==> src/rtl/spart_tx_arbiter.sv <==
// Round-robin arbiter that frames 16-bit words from two requesters into paced SPART byte writes.
// Define SPART_TX_CSUM_EN to append an XOR checksum byte to every frame.
module spart_tx_arbiter #(
   parameter logic [4:0]  HDR_TAG    = 5'b10100,
   parameter int unsigned GAP_CYCLES = 1
) (
   input  logic        clk,
   input  logic        rst,
   input  logic [1:0]  req_valid,
   input  logic [15:0] req_data0,
   input  logic [1:0]  req_addr0,
   input  logic [15:0] req_data1,
   input  logic [1:0]  req_addr1,
   output logic [1:0]  req_ack,
   input  logic        tbr,
   output logic        write,
   output logic [7:0]  data_out,
   output logic [1:0]  grant,
   output logic        busy
);

   localparam logic [1:0] S_IDLE  = 2'd0;
   localparam logic [1:0] S_LATCH = 2'd1;
   localparam logic [1:0] S_SEND  = 2'd2;
   localparam logic [1:0] S_GAP   = 2'd3;

`ifdef SPART_TX_CSUM_EN
   localparam logic [1:0] LAST_IDX = 2'd3;
`else
   localparam logic [1:0] LAST_IDX = 2'd2;
`endif

   localparam logic [3:0] GAP_LOAD = 4'(GAP_CYCLES);

   logic [1:0]  r_state;
   logic        r_last;
   logic        r_id;
   logic [1:0]  r_addr;
   logic [15:0] r_data;
   logic [1:0]  r_idx;
   logic [3:0]  r_gap;
   logic [1:0]  r_ack;
   logic [1:0]  r_grant;
   logic        r_busy;
   logic [7:0]  r_dout;

   logic        w_pick;
   logic        w_strobe;
   logic [7:0]  w_header;
   logic [7:0]  w_byte;

   // On a tie the requester that was not served last wins.
   always_comb begin
      w_pick = req_valid[1];
      if (req_valid == 2'b11) begin
         w_pick = ~r_last;
      end
   end

   assign w_header = {HDR_TAG, r_id, r_addr};

   always_comb begin
      w_byte = w_header;
      case (r_idx)
         2'd1:    w_byte = r_data[15:8];
         2'd2:    w_byte = r_data[7:0];
`ifdef SPART_TX_CSUM_EN
         2'd3:    w_byte = w_header ^ r_data[15:8] ^ r_data[7:0];
`endif
         default: w_byte = w_header;
      endcase
   end

   // The strobe fires in the same cycle tbr is seen high; data_out keeps the last byte otherwise.
   assign w_strobe = (r_state == S_SEND) && tbr;
   assign write    = w_strobe;
   assign data_out = w_strobe ? w_byte : r_dout;
   assign req_ack  = r_ack;
   assign grant    = r_grant;
   assign busy     = r_busy;

   always_ff @(posedge clk or negedge rst) begin
      if (!rst) begin
         r_state <= S_IDLE;
         r_last  <= 1'b1;
         r_id    <= 1'b0;
         r_addr  <= 2'b00;
         r_data  <= 16'h0000;
         r_idx   <= 2'd0;
         r_gap   <= 4'd0;
         r_ack   <= 2'b00;
         r_grant <= 2'b00;
         r_busy  <= 1'b0;
         r_dout  <= 8'h00;
      end else begin
         r_ack <= 2'b00;
         case (r_state)
            S_IDLE: begin
               if (|req_valid) begin
                  r_id    <= w_pick;
                  r_ack   <= w_pick ? 2'b10 : 2'b01;
                  r_grant <= w_pick ? 2'b10 : 2'b01;
                  r_busy  <= 1'b1;
                  r_state <= S_LATCH;
               end
            end
            S_LATCH: begin
               r_data  <= r_id ? req_data1 : req_data0;
               r_addr  <= r_id ? req_addr1 : req_addr0;
               r_last  <= r_id;
               r_idx   <= 2'd0;
               r_state <= S_SEND;
            end
            S_SEND: begin
               if (tbr) begin
                  r_dout  <= w_byte;
                  r_gap   <= GAP_LOAD;
                  r_state <= S_GAP;
               end
            end
            S_GAP: begin
               if (r_gap <= 4'd1) begin
                  if (r_idx == LAST_IDX) begin
                     r_grant <= 2'b00;
                     r_busy  <= 1'b0;
                     r_state <= S_IDLE;
                  end else begin
                     r_idx   <= r_idx + 2'd1;
                     r_state <= S_SEND;
                  end
               end else begin
                  r_gap <= r_gap - 4'd1;
               end
            end
            default: r_state <= S_IDLE;
         endcase
      end
   end

endmodule
==> config.mk <==
export PLATFORM = asap7
export DESIGN_NAME = spart_tx_arbiter
export DESIGN_NICKNAME = d
export VERILOG_FILES = /design/src/rtl/spart_tx_arbiter.sv
export SDC_FILE = /design/constraint.sdc
export NUM_CORES = 1
export LEC_CHECK = 0
export BUFFER_PORTS_ARGS = -buffer_cell BUFx2_ASAP7_75t_R
export CAP_MARGIN = 40
export CORE_ASPECT_RATIO = 0.9
export CORE_MARGIN = 1
export CORE_UTILIZATION = 55
export CORNER = BC
export CTS_BUF_LIST = BUFx16f_ASAP7_75t_R
export DETAILED_ROUTE_END_ITERATION = 8
export PLACE_DENSITY = 0.89
export SYNTH_ARGS = -nofsm -noshare
export SYNTH_HDL_FRONTEND = slang
export SYNTH_SLANG_ARGS = --single-unit
==> constraint.sdc <==
# times in ps, capacitances in fF
create_clock -name clk -period 240 [get_ports clk]
set_clock_uncertainty 10 [all_clocks]
set_input_delay 48 -clock clk [delete_from_list [all_inputs] [get_ports clk]]
set_output_delay 48 -clock clk [all_outputs]
set_load 2 [all_outputs]
# After elaboration in Yosys (flattened, before gate mapping)
# Cells that the tools add are included.
[classes]
eq_ne = 12
n_mul = 0
order_cmp = 1
muxes = 27
reduce_logical = 12
n_shift = 0
div = 0
n_bitwise = 1
addsub = 2
[op_table]
columns = ["operator", "n"]
rows = [
  ["$mux 2", 13],
  ["$mux 16", 1],
  ["$pmux 8 s2", 1],
  ["$ne 2x2->1 const B", 6],
  ["$reduce_and 3->1", 3],
  ["$eq 2x2->1 const B", 4],
  ["$mux 4", 2],
  ["$mux 8", 1],
  ["$pmux 2 s2", 2],
  ["$pmux 2 s4", 1],
  ["$pmux 4 s2", 1],
  ["$reduce_bool 2->1", 3],
  ["$eq 2x1->1 const B", 2],
  ["$le 4x1->1 const B", 1],
  ["$mux 1", 4],
  ["$reduce_and 2->1", 2],
  ["$reduce_and 4->1", 1],
  ["$sub 4x1->4 const B", 1],
  ["$add 2x1->2 const B", 1],
  ["$logic_not 2->1", 1],
  ["$pmux 1 s2", 1],
  ["$reduce_or 2->1", 1],
  ["$logic_and 1x1->1", 1],
  ["$not 1->1", 1],
]
[word_totals]
input_bits = 41
output_inout_bits = 14
rom_bits = 0
regBits = 41
memories = 0
ramBits = 0
latchBits = 0

# Logic depth before layout (Yosys ltp)
# Gate-level depths: netlist of the first run.
[depth]
depth_word = 5
depth_mapped = 6
depth_no_buf = 5

# Least setup slack after synthesis of the first run
# No wires, ideal clock.
[synth_path]
path_type = "reg-to-output"
start = "register r_state[0]"
end = "output data_out[1]"
path_slack_ps = 27.6
path_buffers = 2
t_required_ps = 182.0
stages_incl_launch_ff = 7
arrival_ps = 154.4
cell_sequence = "DFFASRHQNx1 -> INVx4 -> OR3x1 -> BUFx6f -> BUFx12f -> NAND2x1 -> OA31x2"
[synth_via]
elab_chain_len = 3
[synth_rtl]
columns = ["item", "line_no", "text"]
rows = [
  ["start: declaration", "35", "logic [1:0] r_state;"],
  ["start signal: assignment", "84", "r_state <= S_IDLE;"],
  ["start signal: assignment", "104", "r_state <= S_LATCH;"],
  ["start signal: assignment", "112", "r_state <= S_SEND;"],
  ["$eq 2x2->1", "75", "assign w_strobe = (r_state == S_SEND) && tbr;"],
  ["$logic_and 1x1->1", "75", ""],
  ["$mux 8", "77", "assign data_out = w_strobe ? w_byte : r_dout;"],
  ["end: declaration", "17", "output logic [7:0] data_out,"],
]
# Every way passes these cells.

# Worst setup path after layout of the first run
[layout_path]
start = "register r_idx[0]"
end = "output data_out[2]"
[layout_via]
elab_chain_len = 3
elab_cells_between_ends = 4
[layout_rtl]
columns = ["item", "line_no", "text"]
rows = [
  ["start: declaration", "40", "logic [1:0] r_idx;"],
  ["start signal: assignment", "128", "r_idx <= r_idx + 2'd1;"],
  ["$eq 2x2->1 / $eq 2x1->1 (equally long branches)", "64", "case (r_idx)"],
  ["$pmux 8 s2 *", "64", ""],
  ["$mux 8 *", "77", ""],
]
# Every way passes the cells marked *; elsewhere a longest branch is shown, timed or not.

==> flow_summary.ini, run 1 <==
[run_status]
outcome = finished, violations left
failed_checks = negative setup slack

[pwr]
intPower_uw = 934
leakagePower_nw = 21.1
p_sw_frac = 0.366
p_per_area_nw_per_um2 = 35400
clkPwrFrac = 0.198
seqPwrFrac = 0.351
peakVddDrop_uv = 11100
p_switching_uw = 540
combinationalPowerShare = 0.451

[worst_setup_path]
reg2reg_depth = 6
crit_fanout = 5
timing.rr.start = r_state[0]
required_ps = 182
cp-start-kind = flip-flop
critical_path_class = flip-flop to primary output
end_kind = primary output
cp.arrival_ps = 183
r2r_end = r_addr[0]
r2r_slack_ps = 51

[floorplan]
fp.dieH_um = 9.27
core-area_um2 = 56.5
start_util = 0.571
die_area_um2 = 93.4
io_pins = 55
rows = 26
die_w_um = 10.1

[routing]
wl_m2_um = 234
avgRoutedWirePerCell_um = 1.70
drc = 0
viasPerCell = 6.37
drtPass1Iterations = 3
drt-initial-drc-count = 61
top_layer = M5
wl_um = 642
ant_nets = 0
m4_length_um = 67
via_count = 2403
wl_m3_um = 305

[yosys]
synth_compound_area_frac = 0.270
yosys-top-cells-area = DFFASRHQNx1, NAND2x1, AOI21x1, OA211x2, INVx1
synthMostInstantiatedCell = DFFASRHQNx1
synth_top_flop_cell = DFFASRHQNx1
async_reset_ff_frac = 1.00
synth_common_cells = DFFASRHQNx1, INVx1, NAND2x1, AOI21x1, OA211x2
synth_top_area_share = 0.481
ys_seq_area_frac = 0.481
ys_seq_elements = 41
synth_comb_area_leader = compound AO/OA/AOI/OAI gates
yosys_warnings = 1
synth-adder-area-share = 0
synthXorXnorAreaFrac = 0.00497
yosysTopAreaCell = DFFASRHQNx1
synthCells = 219
synth_area_um2 = 32.3
synthSimpleGateAreaFrac = 0.156
ys_types = 32
syn_avg_cell_area_um2 = 0.147

[layout]
drive_above_1_share = 0.375
antennaDiodeCount = 0
fin_util = 0.738
nets = 365
final_cell_area_um2 = 41.7
syn2layout_area_growth_pct = 29.1

[placement]
io_buffers = 54
dpl.hpwl_um = 493
routabilityCongestion = 0.535
postPlaceCellArea_um2 = 38.9

[cts]
cts_max_level = 2
insertion_delay_ps = 31
clock-sinks = 41
clkSlewWorstSetupHoldPaths_ps = 8
cts_max_path_buffers = 2
cts_hold_buf = 0
cts_root_buf = BUFx16f
cts_tree = built
numCtsBuffers = 5

[timing]
maxSlewHeadroom = 0.739
layout_min_cycle_time_ps = 241
timing.final.ws_setup_ps = -0.859
worstMarginPinSlew_ps = 83.5
finalSetupTns_ps = -0.859
hold-worst-slack_ps = 20.0
finalMaxSlewViolations = 0
setup_violations = 1
fmax_mhz = 4150
period_share = 1.00
rsz0062_at_grt = true
hold_viol = 0

[global_route]
grt_start_max_net_pins = 27
globalRouteOverflowTotal = 0
grt_pass1_wl_um = 1050
grt_pass1_vias = 2270
grt_usage = 0.0876

[flow_run]
drv_cap = 0

[min_path]
min_path_type = input pin to asynchronous set/reset pin
-- layer usage --
metal | global-route usage | up-vias
M2 | 0.204 | 1279
M4 | 0.0261 | 35
M5 | 0.0364 | 0
M6 | 0 | 0
M7 | 0 | -
M1 | - | 904
M3 | 0.165 | 185
-- through the flow --
step / setup slack, ps / std cells / power [mW]
floorplan: 27.6 / 259 / 1.02
global placement: 22.1 / 360 / 1.12
detailed placement: 17.6 / 360 / 1.13
CTS: 0.591 / 376 / 1.46
global route: -4.52 / 377 / 1.51
finish: -0.859 / 377 / 1.47
-- power groups by stage --
stage | clock network (mW) | logic [mW] | registers, mW
floorplan | 0 | 0.517 | 0.505
global placement | 0 | 0.595 | 0.522
detailed placement | 0 | 0.606 | 0.524
CTS | 0.292 | 0.651 | 0.516
global route | 0.300 | 0.692 | 0.521
finish | 0.291 | 0.665 | 0.518
-- registers in the layout (all words and copies together) (netlist names) --
signal	count
r_data	16
r_idx	2
r_dout	8
busy	1
r_id	1
r_last	1
r_gap	4
r_addr	2
req_ack	2
r_state	2
grant	2
-- cells in the final DEF (no fill, tap or decap), drive strengths merged --
cell type / instances
OR2: 1
TIEHI: 41
AO21: 7
DFFASRHQN: 41
AO221: 2
XOR2: 1
OR3: 6
NAND2: 29
OAI21: 5
OA31: 2
AND3: 5
OA21: 11
AND2: 5
NOR2: 4
BUF: 74
OA211: 20
AND4: 3
OR4: 1
NOR3: 1
AO22: 1
AOI21: 20
OAI22: 6
INV: 39
-- critical path, cell delays in order, from the launching register on --
cell and delay [ps]:
DFFASRHQNx1 51, BUFx3 23, OR3x1 21, OA211x2 28, AOI21x1 11, BUFx2 17
-- area by class of cell --
class                      instances  area [µm²]
tap                               52        1.52
fill                             285        14.8
clock buffer                       5        1.60
multi-input combinational        130        14.0
tie                               41        1.79
inverter                          36        1.65
timing repair buffer              69        5.42
clock inverter                     3       0.131
sequential                        41        15.5
-- logic make-up after synthesis --
group,count (synthesis)
AO/OA/AOI/OAI,74
XOR/XNOR,1
flip-flops,41
other,1
AND/OR/NAND/NOR,55
buffers and inverters,47
-- worst max path at each step --
stage                              to  slack [ps]  cells after the start       start
final                     data_out[2]        -0.9                      5    r_idx[0]
after detailed placement  data_out[2]          18                      5    r_idx[1]
after global placement    data_out[5]          22                      7         tbr
after floorplan           data_out[1]          28                      6  r_state[0]
after global routing      data_out[6]          -5                      6  r_state[0]
after CTS                 data_out[2]         0.6                      5    r_idx[0]
-- timing repair --
action | in CTS | in global routing
endpoints found under the setup margin | 8 | 8
cloned | 1 | 0
resized for setup | 3 | 5
pin swaps | 2 | 2
setup buffers | 7 | 1
Note: power is estimated with default switching activity, not from simulation.
==> run 2, diff against run 1 <==
--- a/config.mk
+++ b/config.mk
@@ -5,9 +5,10 @@
 export SDC_FILE = /design/constraint.sdc
 export NUM_CORES = 1
 export LEC_CHECK = 0
+export ABC_AREA = 0
 export BUFFER_PORTS_ARGS = -buffer_cell BUFx2_ASAP7_75t_R
 export CAP_MARGIN = 40
-export CORE_ASPECT_RATIO = 0.9
+export CORE_ASPECT_RATIO = 0.8
 export CORE_MARGIN = 1
 export CORE_UTILIZATION = 55
 export CORNER = BC
==> run 2 against run 1 <==
The run now ends clean; critical path depth stayed put; sequential power hardly changed; first-iteration DRC count is 9.8% higher; die area is 0.16% higher; sequential share of layout area is 0.13 points higher; worst setup slack better by 1.3 ps; count of clock-buffer cells in the layout stayed put; cell area is 0.35% lower.
==> flow_summary.ini, run 2 (synthesis results as in run 1) <==
[timing]
setup_violations = 0
layout_min_cycle_time_ps = 240
maxSlewHeadroom = 0.708
hold_viol = 0
rsz0062_at_grt = true
timing.final.ws_setup_ps = 0.447
worstMarginPinSlew_ps = 93.5
fmax_mhz = 4170
period_share = 0.998
hold-worst-slack_ps = 20.0
finalMaxSlewViolations = 0

[placement]
routabilityCongestion = 0.564
dp_slack_ps = 19.5
io_buffers = 54
dpl.hpwl_um = 463
postPlaceCellArea_um2 = 38.8

[routing]
drtPass1Iterations = 2
wl_um = 626
drt-initial-drc-count = 67
via_count = 2333
ant_nets = 0
avgRoutedWirePerCell_um = 1.68
drc = 0
viasPerCell = 6.25

[worst_setup_path]
cpLargestDelayFamily = flip-flops
critical_path_class = flip-flop to primary output
end_kind = primary output
worstPathCellList = XOR2x2 > OR2x2 > OA211x2 > AOI21x1 > BUFx3
crit_fanout = 4
critPathSlowestCell = DFFASRHQNx1
cp.arrival_ps = 182
cp-start-kind = flip-flop
required_ps = 182
cp_num_buf_inv = 1
cpPeakStageDelay_ps = 52

[cts]
cts_max_path_buffers = 2
clock-sinks = 41
cts_hold_buf = 0
numCtsBuffers = 5
insertion_delay_ps = 32
cts_root_buf = BUFx16f
cts_max_level = 2
clkSlewWorstSetupHoldPaths_ps = 10
cts_tree = built

[global_route]
grt_pass1_wl_um = 1020
grt_usage = 0.0868
globalRouteOverflowTotal = 0
grt_start_max_net_pins = 39
grt_pass1_vias = 2219

[min_path]
min_path_type = input pin to asynchronous set/reset pin

[layout]
drive_above_1_share = 0.381
syn2layout_area_growth_pct = 28.7
final_cell_mix = BUFx2, DFFASRHQNx1, TIEHIx1
antennaDiodeCount = 0
regMostFlops = r_data
final_common_cell = BUFx2
final_cell_area_um2 = 41.5
top_regs = r_data x16, r_dout x8, r_gap x4
nets = 363
largest_reg_flops = 16
fin_util = 0.721

[floorplan]
die_w_um = 10.6
die_area_um2 = 93.5
start_util = 0.561
fp.dieH_um = 8.85
core-area_um2 = 57.6
rows = 25
io_pins = 55

[flow_run]
drv_cap = 0

[pwr]
finalPower_mw = 1.48
p_per_area_nw_per_um2 = 35700
leakagePower_nw = 21.0
peakVddDrop_uv = 10200

[run_status]
outcome = finished, final reports clean
==> run 2: path summary, 6_finish.rpt <==
path	from	endpoint	slack, ps	cells past startpoint
min in group clk	r_dout[7]	r_dout[7]	27	1
worst max register to register	r_state[1]	grant[1]	51	5
worst min-delay path	rst	r_gap[1]	20	1
max in group asynchronous	rst	r_data[1]	141	2
worst max-delay path	r_idx[1]	data_out[2]	0.4	5
worst min register to register	r_dout[7]	r_dout[7]	27	1
==> run 2: cell type report <==
cell class	count	area, µm²
Multi-Input combinational cell	130	14.0
Timing Repair Buffer	67	5.29
Tie cell	41	1.79
Sequential cell	41	15.5
Clock inverter	3	0.175
Tap cell	50	1.46
Inverter	36	1.65
Clock buffer	5	1.60
Fill cell	277	16.1
==> run 2: repair_timing <==
item	CTS	global route
pin swaps	2	4
setup buffers	5	2
gates cloned	1	0
setup endpoints to repair	8	8
gates resized for setup	3	8
==> run 2: worst register-to-register path, stage by stage, from the launching register on <==
cell and delay (ps):
DFFASRHQNx1 42, BUFx3 25, INVx1 20, OR4x1 33, OA211x2 32, OAI21x1 10
==> run 2: power by group <==
group	internal, mW	switching, mW	total (mW)	leakage [nW]
registers	0.420	0.0992	0.520	4.85
logic	0.324	0.339	0.663	14.5
clock network	0.193	0.105	0.298	1.73
total	0.938	0.543	1.48	21.0
==> run 2: per-stage QoR <==
| step | cells | TNS, ps |
|---|---|---|
| 6_report | 373 | 0 |
| 5_1_grt | 373 | -10.7 |
| 4_1_cts | 371 | 0 |
| 3_5_place_dp | 357 | 0 |
| 3_3_place_gp | 357 | 0 |
| 2_1_floorplan | 259 | 0 |
==> run 2: layer usage <==
metal / GRT usage / vias to the layer above / routed length (µm)
M1: - / 900 / -
M2: 0.208 / 1232 / 227
M3: 0.155 / 165 / 297
M4: 0.0328 / 36 / 70
M5: 0.0313 / 0 / 31
M6: 0 / 0 / 0
M7: 0 / - / 0
==> run 3, diff against run 2 <==
--- a/config.mk
+++ b/config.mk
@@ -6,7 +6,7 @@
 export NUM_CORES = 1
 export LEC_CHECK = 0
 export ABC_AREA = 0
-export BUFFER_PORTS_ARGS = -buffer_cell BUFx2_ASAP7_75t_R
+export BUFFER_PORTS_ARGS = -buffer_cell BUFx3_ASAP7_75t_R
 export CAP_MARGIN = 40
 export CORE_ASPECT_RATIO = 0.8
 export CORE_MARGIN = 1
==> run 3 against run 2 <==
The run now ends with negative setup slack unresolved; utilization increased by 1.1 points; cell area grew 1.5%; flip-flop and latch count did not move; wire length is 5.6% higher; critical path depth stayed put; total power is 1.5% higher; non-clock buffer count is 1 higher; fmax shrank 0.68%; sequential share of layout area shrank 0.57 points; final cell count increased by 0.27%; largest cell class unchanged.
==> flow_summary.ini, run 3 (synthesis results as in run 1) <==
[cts]
clkSlewWorstSetupHoldPaths_ps = 9
cts_max_level = 2
cts_max_path_buffers = 2
cts_tree = built
clock-sinks = 41
numCtsBuffers = 5
cts_hold_buf = 0
insertion_delay_ps = 33
cts_root_buf = BUFx16f

[timing]
worstMarginPinSlew_ps = 97.6
hold-worst-slack_ps = 17.6
period_share = 1.00
timing.final.ws_setup_ps = -1.18
layout_min_cycle_time_ps = 241
setup_violations = 1
rsz0062_at_grt = true
hold_viol = 0
finalMaxSlewViolations = 0
finalSetupTns_ps = -1.18
fmax_mhz = 4150
maxSlewHeadroom = 0.695

[layout]
final-seq-area_um2 = 15.5
final_cell_mix = BUFx3, DFFASRHQNx1, TIEHIx1
largest_reg_flops = 16
final_common_cell = BUFx3
fillerInstances = 266
regMostFlops = r_data
drive_above_1_share = 0.377
nets = 364
syn2layout_area_growth_pct = 30.7
antennaDiodeCount = 0
multi_input_area_um2 = 14.0
fin_cells = 374
top_regs = r_data x16, r_dout x8, r_gap x4

[placement]
routabilityCongestion = 0.579
dp.cells = 356
dpl.hpwl_um = 475
dp_slack_ps = 18.9
io_buffers = 54

[routing]
top_layer = M6
wl_m2_um = 224
m4_length_um = 67
viasPerCell = 6.44
via_count = 2410
avgRoutedWirePerCell_um = 1.77
drc = 0
drtPass1Iterations = 4
wl_m3_um = 329
ant_nets = 0
drt-initial-drc-count = 87
wl_um = 661

[run_status]
outcome = finished, violations left
failed_checks = negative setup slack

[floorplan]
fp.dieH_um = 8.85
die_w_um = 10.6
start_util = 0.561
core-area_um2 = 57.6
die_area_um2 = 93.5
io_pins = 55
rows = 25

[pwr]
p_switching_uw = 548
combinationalPowerShare = 0.456
clkPwrFrac = 0.198
intPower_uw = 955
p_sw_frac = 0.365
seqPwrFrac = 0.346
leakagePower_nw = 22.0
peakVddDrop_uv = 10500
p_per_area_nw_per_um2 = 35600

[flow_run]
drv_cap = 0

[global_route]
grt_start_max_net_pins = 42
globalRouteOverflowTotal = 0
grt_pass1_vias = 2297
grt_pass1_wl_um = 1070
grt_usage = 0.0909

[worst_setup_path]
required_ps = 182
reg2reg_depth = 5
end_kind = primary output
r2r_slack_ps = 52
cp.arrival_ps = 183
r2r_end = grant[0]
critical_path_class = flip-flop to primary output
timing.rr.start = r_state[1]
cp-start-kind = flip-flop
crit_fanout = 5

[min_path]
min_path_type = input pin to asynchronous set/reset pin
-- run 3: how the worst max path moves through the flow --
stage               cells past startpoint  slack [ps]          end        from
floorplan                               6          28  data_out[1]  r_state[0]
global placement                        5          24  data_out[2]    r_idx[1]
detailed placement                      5          19  data_out[2]    r_idx[1]
CTS                                     5          -4  data_out[2]    r_idx[1]
global route                            5          -4  data_out[2]    r_idx[1]
finish                                  5          -1  data_out[2]    r_idx[1]
-- run 3: repair_timing --
action | 4_1_cts | 5_1_grt
cloned | 1 | 0
setup endpoints to repair | 8 | 8
setup buffers | 5 | 4
pin swaps | 1 | 4
gates resized for setup | 2 | 1
-- run 3: layout make-up --
| type | instances | share of cell area |
|---|---|---|
| Sequential cell | 41 | 0.368 |
| Multi-Input combinational cell | 130 | 0.331 |
| Timing Repair Buffer | 68 | 0.142 |
| Tie cell | 41 | 0.0425 |
| Inverter | 36 | 0.0391 |
| Clock buffer | 5 | 0.0380 |
| Tap cell | 50 | 0.0346 |
| Clock inverter | 3 | 0.00380 |
-- run 3: worst max-delay path, cell delays in order (launching register included) --
cell and delay [ps]:
DFFASRHQNx1 56, XOR2x2 27, OR2x2 16, OA211x2 26, AOI21x1 11, BUFx3 15
-- run 3: power by group through the flow --
stage	Combinational, mW	Sequential [mW]	Clock [mW]
2_1_floorplan	0.517	0.505	0
3_5_place_dp	0.626	0.525	0
4_1_cts	0.658	0.518	0.299
6_report	0.685	0.521	0.298
5_1_grt	0.712	0.525	0.307
3_3_place_gp	0.616	0.523	0
-- run 3: routing by layer --
layer / vias to the layer above / GRT usage
M4: 40 / 0.0315
M2: 1295 / 0.197
M6: 0 / 0
M5: 2 / 0.0396
M3: 171 / 0.178
M1: 902 / -
M7: - / 0
-- run 3: stage by stage --
stage	power, mW	area (µm²)	util
global route	1.54	42.2	0.732
CTS	1.48	41.8	0.726
detailed placement	1.15	39.5	0.685
floorplan	1.02	34.0	-
finish	1.50	42.2	0.732
global placement	1.14	39.5	0.685
